### config.mk
export PLATFORM = ihp-sg13g2
export DESIGN_NAME = insn_control
export DESIGN_NICKNAME = d
export VERILOG_FILES = /design/src/rtl/insn_control_pkg.sv /design/src/rtl/insn_control_decode.sv /design/src/rtl/insn_control.sv
export SDC_FILE = /design/constraint.sdc
export NUM_CORES = 1
export LEC_CHECK = 0
export ABC_AREA = 1
export BUFFER_PORTS_ARGS = -buffer_cell sg13g2_buf_2
export CAP_MARGIN = 20
export CORE_UTILIZATION = 45
export DETAILED_ROUTE_END_ITERATION = 12
export PLACE_DENSITY = 0.81
export SLEW_MARGIN = 25
export SYNTH_ARGS = -nofsm -noshare
export SYNTH_HDL_FRONTEND = slang
export SYNTH_HIERARCHICAL = 1
export SYNTH_SLANG_ARGS = --single-unit
### constraint.sdc
create_clock -name clock -period 0.9 [get_ports clock]
set_input_delay 0.135 -clock clock [delete_from_list [all_inputs] [get_ports clock]]
set_output_delay 0.135 -clock clock [all_outputs]
set_load 0.01 [all_outputs]
### src/rtl/insn_control_pkg.sv
// Shared encodings for the 4-bit CPU instruction sequencer and the ALU control interface.
package insn_control_pkg;

  // Instruction-cycle phases, A1 = 0 .. X3 = 7.
  typedef enum logic [2:0] {
    PH_A1 = 3'd0,
    PH_A2 = 3'd1,
    PH_A3 = 3'd2,
    PH_M1 = 3'd3,
    PH_M2 = 3'd4,
    PH_X1 = 3'd5,
    PH_X2 = 3'd6,
    PH_X3 = 3'd7
  } phase_e;

  // ALU operation; PASS yields {cin, in0}.
  localparam logic [2:0] ALU_OP_PASS = 3'd0;
  localparam logic [2:0] ALU_OP_ADD  = 3'd1;
  localparam logic [2:0] ALU_OP_ROL  = 3'd2;
  localparam logic [2:0] ALU_OP_ROR  = 3'd3;

  localparam logic [2:0] ALU_IN0_ACC      = 3'd0;
  localparam logic [2:0] ALU_IN0_ACC_INV  = 3'd1;
  localparam logic [2:0] ALU_IN0_REG      = 3'd2;
  localparam logic [2:0] ALU_IN0_REG_INV  = 3'd3;
  localparam logic [2:0] ALU_IN0_DATA     = 3'd4;
  localparam logic [2:0] ALU_IN0_DATA_INV = 3'd5;

  localparam logic [1:0] ALU_IN1_ACC     = 2'd0;
  localparam logic [1:0] ALU_IN1_ONE     = 2'd1;
  localparam logic [1:0] ALU_IN1_ONE_INV = 2'd2;
  localparam logic [1:0] ALU_IN1_ZERO    = 2'd3;

  localparam logic [1:0] ALU_CIN_CARRY     = 2'd0;
  localparam logic [1:0] ALU_CIN_CARRY_INV = 2'd1;
  localparam logic [1:0] ALU_CIN_ZERO      = 2'd2;
  localparam logic [1:0] ALU_CIN_ONE       = 2'd3;

  // First-nibble (OPR) opcodes.
  localparam logic [3:0] OPR_NOP = 4'h0;
  localparam logic [3:0] OPR_JUN = 4'h4;
  localparam logic [3:0] OPR_INC = 4'h6;
  localparam logic [3:0] OPR_ADD = 4'h8;
  localparam logic [3:0] OPR_SUB = 4'h9;
  localparam logic [3:0] OPR_LD  = 4'hA;
  localparam logic [3:0] OPR_XCH = 4'hB;
  localparam logic [3:0] OPR_LDM = 4'hD;
  localparam logic [3:0] OPR_ACC = 4'hF;

  // Accumulator-group (OPR = F) sub-opcodes in OPA.
  localparam logic [3:0] OPA_CLB = 4'h0;
  localparam logic [3:0] OPA_CLC = 4'h1;
  localparam logic [3:0] OPA_IAC = 4'h2;
  localparam logic [3:0] OPA_CMC = 4'h3;
  localparam logic [3:0] OPA_CMA = 4'h4;
  localparam logic [3:0] OPA_RAL = 4'h5;
  localparam logic [3:0] OPA_RAR = 4'h6;
  localparam logic [3:0] OPA_DAC = 4'h8;
  localparam logic [3:0] OPA_STC = 4'hA;

  // Decoded selects plus write intents (not yet gated by phase).
  typedef struct packed {
    logic [2:0] alu_op;
    logic [2:0] in0_sel;
    logic [1:0] in1_sel;
    logic [1:0] cin_sel;
    logic       acc_we;
    logic       carry_we;
    logic       reg_we;
    logic       reg_src;
    logic       is_jun;
    logic       force_imm;
  } decode_t;

endpackage

### src/rtl/insn_control_decode.sv
// Combinational instruction decoder: {opr, opa} -> ALU selects and write intents.
module insn_control_decode
  import insn_control_pkg::*;
(
  input  logic [3:0] opr,
  input  logic [3:0] opa,
  output decode_t    dec
);

  // Start from the NOP defaults, then override per opcode.
  always_comb begin
    dec         = '0;
    dec.alu_op  = ALU_OP_PASS;
    dec.in0_sel = ALU_IN0_ACC;
    dec.in1_sel = ALU_IN1_ACC;
    dec.cin_sel = ALU_CIN_CARRY;
    unique case (opr)
      OPR_JUN: dec.is_jun = 1'b1;
      OPR_INC: begin
        dec.in0_sel = ALU_IN0_REG;
        dec.in1_sel = ALU_IN1_ONE;
        dec.cin_sel = ALU_CIN_ZERO;
        dec.alu_op  = ALU_OP_ADD;
        dec.reg_we  = 1'b1;
      end
      OPR_ADD: begin
        dec.in0_sel  = ALU_IN0_REG;
        dec.alu_op   = ALU_OP_ADD;
        dec.acc_we   = 1'b1;
        dec.carry_we = 1'b1;
      end
      OPR_SUB: begin
        dec.in0_sel  = ALU_IN0_REG_INV;
        dec.cin_sel  = ALU_CIN_CARRY_INV;
        dec.alu_op   = ALU_OP_ADD;
        dec.acc_we   = 1'b1;
        dec.carry_we = 1'b1;
      end
      OPR_LD: begin
        dec.in0_sel = ALU_IN0_REG;
        dec.acc_we  = 1'b1;
      end
      OPR_XCH: begin
        dec.in0_sel = ALU_IN0_REG;
        dec.acc_we  = 1'b1;
        dec.reg_we  = 1'b1;
        dec.reg_src = 1'b1;
      end
      OPR_LDM: begin
        dec.in0_sel = ALU_IN0_DATA;
        dec.acc_we  = 1'b1;
      end
      OPR_ACC: begin
        unique case (opa)
          // Clear both via PASS of ~0xF with a zero carry-in.
          OPA_CLB: begin
            dec.in0_sel   = ALU_IN0_DATA_INV;
            dec.cin_sel   = ALU_CIN_ZERO;
            dec.force_imm = 1'b1;
            dec.acc_we    = 1'b1;
            dec.carry_we  = 1'b1;
          end
          OPA_CLC: begin
            dec.cin_sel  = ALU_CIN_ZERO;
            dec.carry_we = 1'b1;
          end
          OPA_IAC: begin
            dec.in1_sel  = ALU_IN1_ONE;
            dec.cin_sel  = ALU_CIN_ZERO;
            dec.alu_op   = ALU_OP_ADD;
            dec.acc_we   = 1'b1;
            dec.carry_we = 1'b1;
          end
          OPA_CMC: begin
            dec.cin_sel  = ALU_CIN_CARRY_INV;
            dec.carry_we = 1'b1;
          end
          OPA_CMA: begin
            dec.in0_sel = ALU_IN0_ACC_INV;
            dec.acc_we  = 1'b1;
          end
          OPA_RAL, OPA_RAR: begin
            dec.alu_op   = (opa == OPA_RAL) ? ALU_OP_ROL : ALU_OP_ROR;
            dec.acc_we   = 1'b1;
            dec.carry_we = 1'b1;
          end
          OPA_DAC: begin
            dec.in1_sel  = ALU_IN1_ONE_INV;
            dec.cin_sel  = ALU_CIN_ONE;
            dec.alu_op   = ALU_OP_ADD;
            dec.acc_we   = 1'b1;
            dec.carry_we = 1'b1;
          end
          OPA_STC: begin
            dec.cin_sel  = ALU_CIN_ONE;
            dec.carry_we = 1'b1;
          end
          default: ;
        endcase
      end
      default: ;
    endcase
  end

endmodule

### src/rtl/insn_control.sv
// Instruction sequencer: 8-phase cycle, ROM nibble latching, decode gating, two-word jumps.
module insn_control
  import insn_control_pkg::*;
#(
  parameter  int unsigned NUM_REGS = 16,
  localparam int unsigned RegW     = $clog2(NUM_REGS)
) (
  input  logic            clock,
  input  logic            reset_n,
  input  logic [3:0]      rom_data,
  output logic [2:0]      phase,
  output logic            sync,
  output logic            pc_inc,
  output logic            pc_load,
  output logic [11:0]     pc_target,
  output logic [3:0]      imm,
  output logic [RegW-1:0] reg_addr,
  output logic [2:0]      alu_op,
  output logic [2:0]      alu_in0_sel,
  output logic [1:0]      alu_in1_sel,
  output logic [1:0]      alu_cin_sel,
  output logic            acc_we,
  output logic            carry_we,
  output logic            reg_we,
  output logic            reg_src
);

  phase_e     phase_q, phase_d;
  logic [3:0] opr_q, opr_d, opa_q, opa_d;
  logic [3:0] w2_opr_q, w2_opr_d, w2_opa_q, w2_opa_d;
  logic [3:0] jun_opa_q, jun_opa_d;
  logic       second_q, second_d;
  logic       sync_q, sync_d, pc_inc_q, pc_inc_d, pc_load_q, pc_load_d;
  decode_t    dec;
  logic       x3_exec;

  insn_control_decode u_decode (
    .opr (opr_q),
    .opa (opa_q),
    .dec (dec)
  );

  // State register; reset abandons any instruction in flight.
  always_ff @(posedge clock or negedge reset_n) begin
    if (!reset_n) begin
      phase_q   <= PH_A1;
      opr_q     <= OPR_NOP;
      opa_q     <= 4'h0;
      w2_opr_q  <= 4'h0;
      w2_opa_q  <= 4'h0;
      jun_opa_q <= 4'h0;
      second_q  <= 1'b0;
      sync_q    <= 1'b1;
      pc_inc_q  <= 1'b0;
      pc_load_q <= 1'b0;
    end else begin
      phase_q   <= phase_d;
      opr_q     <= opr_d;
      opa_q     <= opa_d;
      w2_opr_q  <= w2_opr_d;
      w2_opa_q  <= w2_opa_d;
      jun_opa_q <= jun_opa_d;
      second_q  <= second_d;
      sync_q    <= sync_d;
      pc_inc_q  <= pc_inc_d;
      pc_load_q <= pc_load_d;
    end
  end

  // Next phase, nibble latching, jump tracking and pre-registered phase pulses.
  always_comb begin
    phase_d   = phase_e'(phase_q + 3'd1);
    opr_d     = opr_q;
    opa_d     = opa_q;
    w2_opr_d  = w2_opr_q;
    w2_opa_d  = w2_opa_q;
    jun_opa_d = jun_opa_q;
    second_d  = second_q;
    if (phase_q == PH_M1) begin
      if (second_q) w2_opr_d = rom_data;
      else          opr_d    = rom_data;
    end
    if (phase_q == PH_M2) begin
      if (second_q) w2_opa_d = rom_data;
      else          opa_d    = rom_data;
    end
    if (phase_q == PH_X3) begin
      if (second_q) begin
        second_d = 1'b0;
      end else if (dec.is_jun) begin
        second_d  = 1'b1;
        jun_opa_d = opa_q;
      end
    end
    sync_d    = (phase_d == PH_A1);
    pc_inc_d  = (phase_d == PH_M2);
    pc_load_d = (phase_d == PH_X3) && second_q;
  end

  // Selects come straight from decode; write intents fire only in X3 of a first word.
  always_comb begin
    x3_exec     = (phase_q == PH_X3) && !second_q;
    phase       = phase_q;
    sync        = sync_q;
    pc_inc      = pc_inc_q;
    pc_load     = pc_load_q;
    pc_target   = {jun_opa_q, w2_opr_q, w2_opa_q};
    imm         = dec.force_imm ? 4'hF : opa_q;
    reg_addr    = opa_q[RegW-1:0];
    alu_op      = dec.alu_op;
    alu_in0_sel = dec.in0_sel;
    alu_in1_sel = dec.in1_sel;
    alu_cin_sel = dec.cin_sel;
    reg_src     = dec.reg_src;
    acc_we      = x3_exec && dec.acc_we;
    carry_we    = x3_exec && dec.carry_we;
    reg_we      = x3_exec && dec.reg_we;
  end

endmodule

After elaboration in Yosys (flattened, before gate mapping)
Index checks and enable logic that the tools add are counted.
Word-level totals
  input bits: 6
  output and inout port bits: 40
  logic and storage cells: 78
  register bits: 27
Cells by class
  equal/unequal tests: 21
  reductions and logical operators: 24
  $add $sub $neg: 1
  bitwise operators: 1
  mux-type cells: 21
Operators with widths (count)
  == test 4 bit, second input constant: 8
  == test 4 x 3 -> 1 bit, second input constant: 5
  case mux 3 bit (2 select lines): 3
  == test 3 bit, second input constant: 4
  case mux 2 bit (3 select lines): 2
  case mux 3 bit (4 select lines): 1
  2-to-1 mux 1 bit: 10
  OR reduction 2 bit: 5
  == test 4 x 2 -> 1 bit, second input constant: 2
  case mux 2 bit (2 select lines): 2
  AND reduction 2 bit: 4
  OR reduction 8 bit: 1
  OR reduction 3 bit: 2
  OR reduction 6 bit: 1
  logical AND 1 bit: 5
  OR reduction 5 bit: 1
  == test 4 x 1 -> 1 bit, second input constant: 1
  zero test 4 bit: 1
  2-to-1 mux 4 bit: 1
  case mux 1 bit (2 select lines): 2
  OR reduction 4 bit: 1
  adder 3 x 1 -> 3 bit, second input constant: 1
  == test 3 x 2 -> 1 bit, second input constant: 1
  zero test 3 bit: 1
  3 further kinds: 3

Logic depth before layout (Yosys ltp)
Gate-level depths: netlist (run 1).
  depth after elaboration: 5
  depth in mapped cells: 7
  mapped depth without buffers: 7

Modules after synthesis
The synthesis (run 1) kept the hierarchy.
By module, submodules not included
  insn_control: cells an instance 120, times used 1, seq. area each 1322.7 µm², area each 2121.0 µm²
  insn_control_decode: cells an instance 58, times used 1, seq. area each 0.0 µm², area each 457.2 µm²

Worst setup path before layout (run 1)
Ideal clock, no wire load.
  kind: reg2out
  from: register opa_q[3], in the netlist reg_addr[3]
  to: output acc_we
  cell stages (with the launch flop): 8
  buffers on the path: 0
  required time: 0.765 ns
  data arrival time: 0.737 ns
  setup slack: 0.028 ns
  cells stage by stage: dfrbpq_1 -> inv_1 -> nor2_1 -> nand2_1 -> a21oi_2 -> nor2_1 -> nand2_1 -> and3_1
RTL lines
  start, declared: line insn_control.sv:29  | logic [3:0] opr_q, opr_d, opa_q, opa_d;
  start signal, assigned: line insn_control.sv:59  | opa_q <= opa_d;
  end, declared: line insn_control.sv:22  | output logic acc_we,

==> metrics.md, run 1 <==
| Metric | Value |
|---|---|
| Relative slew slack | `91.1%` |
| Num CTS Buffers | `5` |
| Fin crit share | `129%` |
| Failing checks | `setup timing` |
| Mapped Cells | `178` |
| Number of global-route vias before repair | `1467` |
| Initial antenna violation count | `0` |
| Min cycle time layout | `1.16 ns` |
| Worst setup margin | `-0.261 ns` |
| Initial core utilization | `47.6%` |
| Core area | `5410 um2` |
| Fmax | `861 MHz` |
| Share of layout cells above drive strength 1 | `32.8%` |
| Number of DRC markers in iteration 0 | `127` |
| Vias/cell | `5.37` |
| CTS root buf | `buf_4` |
| Power per Cell Area | `717 nW/um2` |
| Synthesized Nets | `184` |
| Clock latency on the worst-skew pair | `0.20 ns` |
| H-tree Lvls | `2` |
| Multi-input gate area | `1130 um2` |
| Most frequent cells in the layout | `buf_1, buf_2, nand2_1` |
| RSZ-0062 raised after global routing | `yes` |
| Die height | `111 um` |
| Clock skew | `0.00387 ns` |
| DIE AREA | `12300 um2` |
| Pins Over Slew Limit | `0` |
| Area grow syn2layout | `38.8%` |
| MaxCap Viol Count | `0` |
| # port buffers | `44` |
| IR drop worst, VDD | `0.00807 V` |
| GP Congestion | `0.494` |
| WP data arrival | `1.03 ns` |
| Largest net degree at the start of global routing | `9` |
| Total GRT Usage | `6.90%` |
| Routed vias | `1542` |
| Non-Filler Instances | `287` |
| DRT antenna net count | `0` |
| Die Span X | `111 um` |
| # fillers | `290` |
| HP Class | `primary input to register` |
| Leak | `135 nW` |
| Yosys cell types | `21` |
| Dpl cells | `268` |
| DRC violations left | `0` |
| Synthesis warning total | `4` |
| Avg WL per Cell | `21.1 um` |
| Count of final setup violators | `30` |
| CTS tree | `done` |
| Tap cell count | `0` |
| Cell Rows | `19` |
| Number of max-fanout violations in the final report | `0` |
| Worst Setup Start Kind | `register` |
| WL final | `6.07 mm` |
| Seq/Total Area, Yosys | `51.3%` |
| Nets | `294` |
| FF+latch area | `1340 um2` |
| Required @ worst endpoint | `0.76 ns` |
| Fin util | `66.1%` |
| N_diodes | `0` |
| Pwr Total | `2.57 mW` |
| Crit path kind | `register to output pin` |
| Clock slew at the register clock pins of the worst setup and hold paths | `0.05 ns` |
| Outcome | `finished, violations left` |
| Commonest non-fill, non-tap cell in the layout | `buf_1` |
| First-pass GRT wire length | `9.22 mm` |
| I/O pin count | `46` |
| Hold slack final | `0.133 ns` |
| Worst-path fanout max | `6` |
| Hpwl dp | `4.53 mm` |
| Mean Syn Cell Area | `14.5 um2` |
| Remaining Overflow, GRT | `0` |
| Area of the mapped netlist | `2580 um2` |
| Yosys reg bits | `27` |
| Hold Vio Cnt, Final | `0` |
| Worst-margin pin slew | `0.223 ns` |
| Clk sinks | `27` |
| Crit. End Element | `output pin` |
| CTS Buffer Depth | `2` |
| Drt pass-1 iters | `4` |
==> logic make-up (layout without fill, tap and decap cells) <==
group	after synthesis	count (layout)	share of synthesized area [%]
DFF	27	27	51.3
other	1	1	0.281
xor gates and xnor gates	1	1	0.563
AOI/OAI and AO/OA	7	7	2.67
buffers and inverters	24	133	6.26
and+or+nand+nor	118	118	38.9
==> worst paths after layout <==
path	startpoint	endpoint	slack, ns	cells past startpoint
max in group asynchronous	reset_n	pc_load$_DFF_PN0_	0.44	2
min in group asynchronous	reset_n	w2_opr_q[0]$_DFFE_PN0P_	0.16	1
hold / removal	rom_data[1]	opr_q[1]$_DFFE_PN0P_	0.13	3
setup / recovery	opr_q[0]$_DFFE_PN0P_	carry_we	-0.26	7
setup reg to reg	phase[1]$_DFF_PN0_	opr_q[2]$_DFFE_PN0P_	-0.08	7
hold reg to reg	jun_opa_q[1]$_DFFE_PN0P_	jun_opa_q[1]$_DFFE_PN0P_	0.29	2
==> per-layer routing <==
layer	part of all wire [%]	global-route usage, %	up-vias	routed length, um
Metal2	54	18.2	692	3250
Metal3	44	10.4	44	2650
Metal4	2.9	0	0	173
Metal5	0	0	-	0
Metal1	-	-	806	-
==> stage by stage <==
stage               area [um2]  setup WS [ns]  TNS (ns)
floorplan                 2580         0.0285         0
global placement          3310        -0.0176   -0.0361
detailed placement        3310        -0.0618    -0.427
CTS                       3500         -0.255     -3.23
global route              3580         -0.349     -5.95
finish                    3580         -0.261     -3.78
==> synth_stat cells <==
library cell / number / share of area [%]
inv_1: 18 / 3.8
xnor2_1: 1 / 0.56
and3_1: 3 / 1.5
nand3_1: 17 / 6.0
buf_1: 3 / 0.84
buf_2: 2 / 0.70
nor2_2: 2 / 0.84
nand4_1: 10 / 4.2
nand2_1: 56 / 16
nor3_1: 3 / 1.1
nor2b_1: 2 / 0.70
a21oi_1: 2 / 0.70
dfrbpq_1: 27 / 51
buf_8: 1 / 0.91
o21ai_1: 4 / 1.4
tielo: 1 / 0.28
a21oi_2: 1 / 0.56
nor2_1: 11 / 3.1
nand2b_1: 6 / 2.1
nand2_2: 4 / 1.7
nor2b_2: 4 / 2.0
==> repair_timing <==
action	4_1_cts	5_1_grt
endpoints found under the setup margin	21	29
hold buffers	0	0
pin swaps	10	7
resized for setup	25	6
setup buffers	8	8
==> critical path: stages, from the launching register on <==
cell and delay (ns):
dfrbpq_2 0.21, nand2_2 0.07, nor2_2 0.11, buf_1 0.11
nand2_2 0.07, nand3_1 0.05, and3_1 0.12, buf_2 0.08
==> power breakdown <==
part           internal [mW]  total, mW  switching (mW)
Sequential              1.71       1.75          0.0432
Clock                  0.209      0.462           0.253
Combinational          0.163      0.354           0.191
Total                   2.08       2.57           0.487
==> registers in the layout (all words and copies together) (netlist names) <==
name       flops
jun_opa_q      4
opr_q          4
pc_inc         1
pc_load        1
phase          3
reg_addr       4
second_q       1
sync           1
w2_opa_q       4
w2_opr_q       4
==> cell type report <==
type / count / area share [%]
clock buffers: 5 / 2.03
clock inverters: 1 / 0.152
inverters: 18 / 2.89
multi-input cells: 126 / 31.6
flip-flops and latches: 27 / 37.4
tie cells: 1 / 0.203
repair buffers: 109 / 25.7
Note: power is estimated with default switching activity, not from simulation.
==> inputs of run 2 (changes only) <==
ABC_AREA = not set   (was 1)
==> metrics.md, run 2 <==
| Metric | Value |
|---|---|
| Setup TNS Final | `-3.73 ns (+0.0539 ns)` |
| N_diodes | `0 (unchanged)` |
| Routed vias | `1403 (-9.0%)` |
| Worst setup margin | `-0.265 ns (-0.00410 ns)` |
| MaxCap Viol Count | `0 (unchanged)` |
| Top FF cell, synth | `dfrbpq_1` |
| Leak | `134 nW (-0.41%)` |
| Die height | `110 um (-0.70%)` |
| # port buffers | `44 (unchanged)` |
| Cell taking the most area after synthesis | `dfrbpq_1` |
| CP delay by family, top | `simple AND/OR/NAND/NOR gates` |
| Outcome | `finished, violations left` |
| DP Area | `3240 um2 (-2.2%)` |
| Nets | `247 (-16%)` |
| IR drop worst, VDD | `0.00469 V (-42%)` |
| Worst Setup Start Kind | `register` |
| Synthesized Nets | `142 (-23%)` |
| DRC violations left | `0 (unchanged)` |
| Worst-path fanout max | `6 (unchanged)` |
| Yosys top cell area share | `52.4% (+1.1 points)` |
| Synthesis warning total | `4 (unchanged)` |
| Clock skew | `0.00355 ns (-0.000312 ns)` |
| Hold slack final | `0.156 ns (+0.0231 ns)` |
| CTS Buffer Depth | `2 (unchanged)` |
| Metal4 Routed Length | `257 um (+49%)` |
| Commonest non-fill, non-tap cell in the layout | `buf_2` |
| Fmax | `858 MHz (-0.35%)` |
| H-tree Lvls | `2 (unchanged)` |
| Failing checks | `setup timing` |
| Pwr Total | `2.58 mW (+0.48%)` |
| Most frequent CP cell | `o21ai_1` |
| Num CTS Buffers | `5 (unchanged)` |
| Relative slew slack | `91.6% (+0.49 points)` |
| Yosys reg bits | `27 (unchanged)` |
| Remaining Overflow, GRT | `0 (unchanged)` |
| RSZ-0062 raised after global routing | `yes` |
| CTS tree | `done` |
| Min cycle time layout | `1.16 ns (+0.00410 ns)` |
| Most frequent cells in the layout | `buf_2, buf_1, mux2_1` |
| HP Class | `primary input to register` |
| Mean Syn Cell Area | `18.6 um2 (+28%)` |
| I/O pin count | `46 (unchanged)` |
| Seq/Total Area, Yosys | `52.4% (+1.1 points)` |
| Required @ worst endpoint | `0.76 ns (about the same)` |
| Core area | `5340 um2 (-1.3%)` |
| Mapped Cells | `136 (-24%)` |
| DRT Metal2 WL | `3.09 mm (-5.0%)` |
| Worst-margin pin slew | `0.210 ns (-0.0123 ns)` |
| Number of max-fanout violations in the final report | `0 (unchanged)` |
| Area grow syn2layout | `41.6%` |
| Worst path buffer plus inverter count | `1 (-1)` |
| Tap cell count | `0 (unchanged)` |
| Crit path kind | `register to output pin` |
| Power per Cell Area | `721 nW/um2 (+0.53%)` |
| Initial core utilization | `47.3% (-0.37 points)` |
| CTS Hold Bufs | `0 (unchanged)` |
| Pins Over Slew Limit | `0 (unchanged)` |
| Hold Vio Cnt, Final | `0 (unchanged)` |
| GP Congestion | `0.499 (+0.93%)` |
| Die Span X | `110 um (-0.70%)` |
| Yosys cell types | `30 (+43%)` |
| Crit. End Element | `output pin` |
| DIE AREA | `12100 um2 (-1.4%)` |
| Clk sinks | `27 (unchanged)` |
| CTS root buf | `buf_4` |
| Fin crit share | `129% (+0.46 points)` |
| WL final | `5.89 mm (-3.0%)` |
| Clock slew at the register clock pins of the worst setup and hold paths | `0.05 ns (about the same)` |
| Cell Rows | `19 (unchanged)` |
| DRT antenna net count | `0 (unchanged)` |
| Share of layout cells above drive strength 1 | `42.1% (+9.4 points)` |
| Number of DRC markers in iteration 0 | `76 (-40%)` |
| Avg WL per Cell | `24.3 um (+15%)` |
| Fin area | `3580 um2 (about the same)` |
| Slowest stage delay, CP | `0.21 ns (about the same)` |
| Metal3 Wirelength | `2.54 mm (-4.0%)` |
| WP data arrival | `1.03 ns (about the same)` |
| Total GRT Usage | `6.87% (-0.034 points)` |
| Number of global-route vias before repair | `1404 (-4.3%)` |
| CP max stage cell | `dfrbpq_2` |
| Synth top cells by count | `dfrbpq_1, mux2_1, o21ai_1, inv_1, nor2_1` |
| Drt pass-1 iters | `4 (unchanged)` |
| Leading post-synthesis cells by cell area | `dfrbpq_1, mux2_1, o21ai_1` |
| Count of final setup violators | `22 (-27%)` |
| Largest net degree at the start of global routing | `9 (unchanged)` |
| Most numerous cell in the Yosys netlist | `dfrbpq_1` |
| First-pass GRT wire length | `9.19 mm (-0.24%)` |
| Area of the mapped netlist | `2530 um2 (-2.0%)` |
| Initial antenna violation count | `0 (unchanged)` |
| Hpwl dp | `4.60 mm (+1.4%)` |
| Clock latency on the worst-skew pair | `0.20 ns (about the same)` |
| Worst-path cell chain | `or2_1, nor4_2, o21ai_1, o21ai_1, and2_1, buf_2` |
| Vias/cell | `5.80 (+7.9%)` |
run 2: changes by cell type in the layout (fill, tap and decap cells not counted), moves of 4 or more:
cell and change:
inv_1 -6, buf_1 -12, nand2_1 -44, or2_1 +6, nand2_2 -7, nand4_1 -8, o21ai_1 +7, nor2_1 -4
nand3_1 -14, mux2_1 +20
run 2: what timing repair did:
action / in CTS / in global routing
endpoints found under the setup margin: 25 / 34
hold endpoints to repair: 0 / 0
pin swaps: 13 / 11
resized for setup: 19 / 16
setup buffers: 9 / 7
run 2: kinds of logic after synthesis:
logic type             synth area share [%]
AO/OA/AOI/OAI                          6.90
XOR/XNOR                               1.72
AND/OR/NAND/NOR                        20.3
other                                 0.287
flip-flops                             52.4
buffers and inverters                  4.09
multiplexers                           14.4
run 2: final cells by class:
| cell class | instances | area [um2] |
|---|---|---|
| clock buffers | 7 | 87.1 |
| clock inverters | 1 | 5.44 |
| fillers | 270 | 1770 |
| inverters | 10 | 56.2 |
| multi-input cells | 94 | 1150 |
| flip-flops and latches | 27 | 1340 |
| tie cells | 1 | 7.26 |
| repair buffers | 102 | 927 |
run 2: final timing paths:
check                      cells after the start  slack (ns)               startpoint                       end
min in group asynchronous                      1        0.18                  reset_n        phase[2]$_DFF_PN0_
min                                            2        0.16              rom_data[2]   w2_opr_q[2]$_DFFE_PN0P_
max                                            6       -0.26  reg_addr[3]$_DFFE_PN0P_                    acc_we
max reg2reg                                    7       -0.06     opr_q[1]$_DFFE_PN0P_  jun_opa_q[2]$_DFFE_PN0P_
max in group asynchronous                      2        0.48                  reset_n  jun_opa_q[2]$_DFFE_PN0P_
min reg2reg                                    1        0.32  w2_opr_q[1]$_DFFE_PN0P_   w2_opr_q[1]$_DFFE_PN0P_
run 2: power by group:
group          switching, mW  internal (mW)
Combinational          0.179          0.182
Clock                  0.251          0.234
Sequential            0.0348           1.70
run 2: worst reg2reg max path, stage by stage, from the launching register on:
cell,delay [ns]
dfrbpq_2,0.21
buf_1,0.08
inv_2,0.03
nand2_2,0.06
nor3_2,0.10
nand4_1,0.11
buf_4,0.12
mux2_1,0.14
run 2: stage by stage:
step / utilization, % / setup slack (ns) / cells
5_1_grt: 66.9 / -0.351 / 242
3_5_place_dp: 60.6 / -0.0688 / 221
2_1_floorplan: - / -0.0491 / 136
6_report: 66.9 / -0.265 / 242
4_1_cts: 65.3 / -0.269 / 237
3_3_place_gp: 60.6 / -0.0365 / 221
run 2: routing by layer:
| layer | GRT usage [%] | vias up | part of all wire, % |
|---|---|---|---|
| Metal1 | - | 702 | - |
| Metal2 | 18.3 | 647 | 52 |
| Metal3 | 10.3 | 54 | 43 |
| Metal4 | 0 | 0 | 4.4 |
| Metal5 | 0 | - | 0 |
==> inputs of run 3 (changes only) <==
==> constraint.sdc (replaced) <==
create_clock -name clock -period 0.9 [get_ports clock]
set_input_delay 0.135 -clock clock [delete_from_list [all_inputs] [get_ports clock]]
set_output_delay 0.135 -clock clock [all_outputs]
set_load 0.05 [all_outputs]
==> metrics.md, run 3 (synthesis results as in run 2) <==
| Metric | Value |
|---|---|
| Outcome | `finished, violations left` |
| Failing checks | `setup timing` |
| Die height | `110 um (unchanged)` |
| Tap cell count | `0 (unchanged)` |
| Comb pwr share | `20.0% (+6.0 points)` |
| Worst reg2reg path depth | `6 (-1)` |
| Routed vias | `1327 (-5.4%)` |
| Crit path kind | `register to output pin` |
| Die Span X | `110 um (unchanged)` |
| MaxCap Viol Count | `0 (unchanged)` |
| # fillers | `238 (-12%)` |
| Clock skew | `0.00310 ns (-0.000456 ns)` |
| Clock latency on the worst-skew pair | `0.19 ns (about the same)` |
| Clk sinks | `27 (unchanged)` |
| WL final | `5.73 mm (-2.7%)` |
| Worst-path cell chain | `nand3b_1, buf_1, buf_2, or3_2, o21ai_1, buf_4` |
| Total GRT Usage | `6.68% (-0.19 points)` |
| CTS root buf | `buf_4` |
| Power per Cell Area | `706 nW/um2 (-2.1%)` |
| Avg WL per Cell | `23.5 um (-3.5%)` |
| Initial core utilization | `47.3% (unchanged)` |
| Worst setup margin | `-0.330 ns (-0.0650 ns)` |
| Fin crit share | `137% (+7.2 points)` |
| Area grow syn2layout | `53.7%` |
| Number of DRC markers in iteration 0 | `97 (+28%)` |
| CP max stage cell | `dfrbpq_2` |
| Most frequent cells in the layout | `buf_1, buf_2, mux2_1` |
| Hold Vio Cnt, Final | `0 (unchanged)` |
| Fin area | `3880 um2 (+8.5%)` |
| Design internal power | `2.15 mW (+1.6%)` |
| Number of max-fanout violations in the final report | `0 (unchanged)` |
| DP Area | `3350 um2 (+3.4%)` |
| Hold slack final | `0.148 ns (-0.00814 ns)` |
| CTS Hold Bufs | `0 (unchanged)` |
| NetSw | `0.593 mW (+28%)` |
| Count of final setup violators | `22 (unchanged)` |
| Num CTS Buffers | `5 (unchanged)` |
| Max layer used | `Metal4` |
| Cell Rows | `19 (unchanged)` |
| DRT antenna net count | `0 (unchanged)` |
| I/O pin count | `46 (unchanged)` |
| Fmax | `813 MHz (-5.3%)` |
| Share of layout cells above drive strength 1 | `46.7% (+4.6 points)` |
| Worst-path fanout max | `2 (-4)` |
| # port buffers | `44 (unchanged)` |
| Metal4 Routed Length | `121 um (-53%)` |
| DIE AREA | `12100 um2 (unchanged)` |
| Flop pwr share | `63.1% (-4.1 points)` |
| Metal3 Wirelength | `2.29 mm (-9.8%)` |
| Nets | `250 (+1.2%)` |
| RSZ-0062 raised after global routing | `yes` |
| Clock slew at the register clock pins of the worst setup and hold paths | `0.05 ns (about the same)` |
| Largest net degree at the start of global routing | `9 (unchanged)` |
| Number of global-route vias before repair | `1344 (-4.3%)` |
| Pins Over Slew Limit | `0 (unchanged)` |
| First-pass GRT wire length | `8.97 mm (-2.4%)` |
| Leak | `128 nW (-4.5%)` |
| CTS tree | `done` |
| DRC violations left | `0 (unchanged)` |
| Crit. End Element | `output pin` |
| WP data arrival | `1.09 ns (+0.06 ns)` |
| IR drop worst, VDD | `0.0129 V (+170%)` |
| DRT Metal2 WL | `3.32 mm (+7.4%)` |
| Slowest stage delay, CP | `0.19 ns (-0.02 ns)` |
| Relative slew slack | `91.5% (-0.095 points)` |
| HP Class | `primary input to async pin` |
| Hpwl dp | `4.50 mm (-2.2%)` |
| N_diodes | `0 (unchanged)` |
| Min cycle time layout | `1.23 ns (+0.0650 ns)` |
| CTS Buffer Depth | `2 (unchanged)` |
| Dpl ws | `-0.135 ns (-0.0663 ns)` |
| Required @ worst endpoint | `0.76 ns (about the same)` |
| Drt pass-1 iters | `6 (+2)` |
| Worst-margin pin slew | `0.213 ns (+0.00239 ns)` |
| Initial antenna violation count | `0 (unchanged)` |
| Net Sw Frac | `21.6% (+3.6 points)` |
| Core area | `5340 um2 (unchanged)` |
| Vias/cell | `5.44 (-6.2%)` |
| H-tree Lvls | `2 (unchanged)` |
| GP Congestion | `0.530 (+6.2%)` |
| Remaining Overflow, GRT | `0 (unchanged)` |
| Setup TNS Final | `-4.77 ns (-1.04 ns)` |
| Worst Setup Start Kind | `register` |
| Clock share of power | `16.9% (-1.9 points)` |
==> run 3: cell count changes in the layout (fill, tap and decap cells not counted), moves of 2 or more <==
| cell | previous run | this run |
|---|---|---|
| and2_2 | 0 | 3 |
| or2_2 | 1 | 5 |
| or2_1 | 6 | 2 |
| and2_1 | 3 | 0 |
| buf_4 | 8 | 14 |
| dfrbpq_1 | 15 | 17 |
| buf_2 | 55 | 39 |
| dfrbpq_2 | 12 | 10 |
| a21oi_1 | 4 | 2 |
| a21oi_2 | 3 | 5 |
| buf_8 | 4 | 19 |
| buf_1 | 42 | 39 |
==> run 3: worst paths after layout <==
kind                       slack (ns)                       end               startpoint
max                             -0.33            alu_in1_sel[0]  reg_addr[2]$_DFFE_PN0P_
min                              0.15   w2_opr_q[0]$_DFFE_PN0P_                  reset_n
max reg2reg                     -0.08  jun_opa_q[1]$_DFFE_PN0P_     opr_q[3]$_DFFE_PN0P_
min reg2reg                      0.31            sync$_DFF_PN1_       phase[2]$_DFF_PN0_
max in group asynchronous        0.47      second_q$_DFFE_PN0P_                  reset_n
min in group clock               0.16   w2_opr_q[2]$_DFFE_PN0P_              rom_data[2]
==> run 3: stage by stage <==
stage / power, mW / instances / util (%)
finish: 2.74 / 244 / 72.6
global route: 2.83 / 244 / 72.6
CTS: 2.73 / 238 / 70.1
detailed placement: 2.22 / 227 / 62.6
global placement: 2.20 / 227 / 62.6
floorplan: 2.03 / 136 / -
==> run 3: repair_timing <==
| action | in CTS | in global routing |
|---|---|---|
| setup buffers | 5 | 6 |
| pin swaps | 8 | 10 |
| endpoints found under the setup margin | 26 | 40 |
| gates resized for setup | 45 | 18 |
==> run 3: critical path, delay by kind of cell, from the launching register on <==
family	cells	cell delay, ns
AND/OR/NAND/NOR	2	0.30
buffers and inverters	3	0.31
flip-flops	1	0.19
AO/OA/AOI/OAI	1	0.10
==> run 3: final cells by class <==
type	instances	area (um2)	share of cell area, %
Multi-Input combinational cell	94	1180	30.5
Clock buffer	6	79.8	2.06
Clock inverter	1	5.44	0.140
Tie cell	1	7.26	0.187
Timing Repair Buffer	105	1210	31.1
Sequential cell	27	1340	34.5
Inverter	10	54.4	1.40
==> run 3: power groups by stage <==
stage	clock, mW	sequential (mW)	combinational (mW)
after global placement	0	1.74	0.460
after CTS	0.477	1.73	0.527
after global routing	0.518	1.73	0.581
after floorplan	0	1.85	0.184
after detailed placement	0	1.75	0.471
final	0.462	1.73	0.549
==> run 3: routing by layer <==
layer	global-route usage (%)	up-vias
Metal1	-	705
Metal4	0	0
Metal2	18.7	599
Metal5	0	-
Metal3	9.32	23
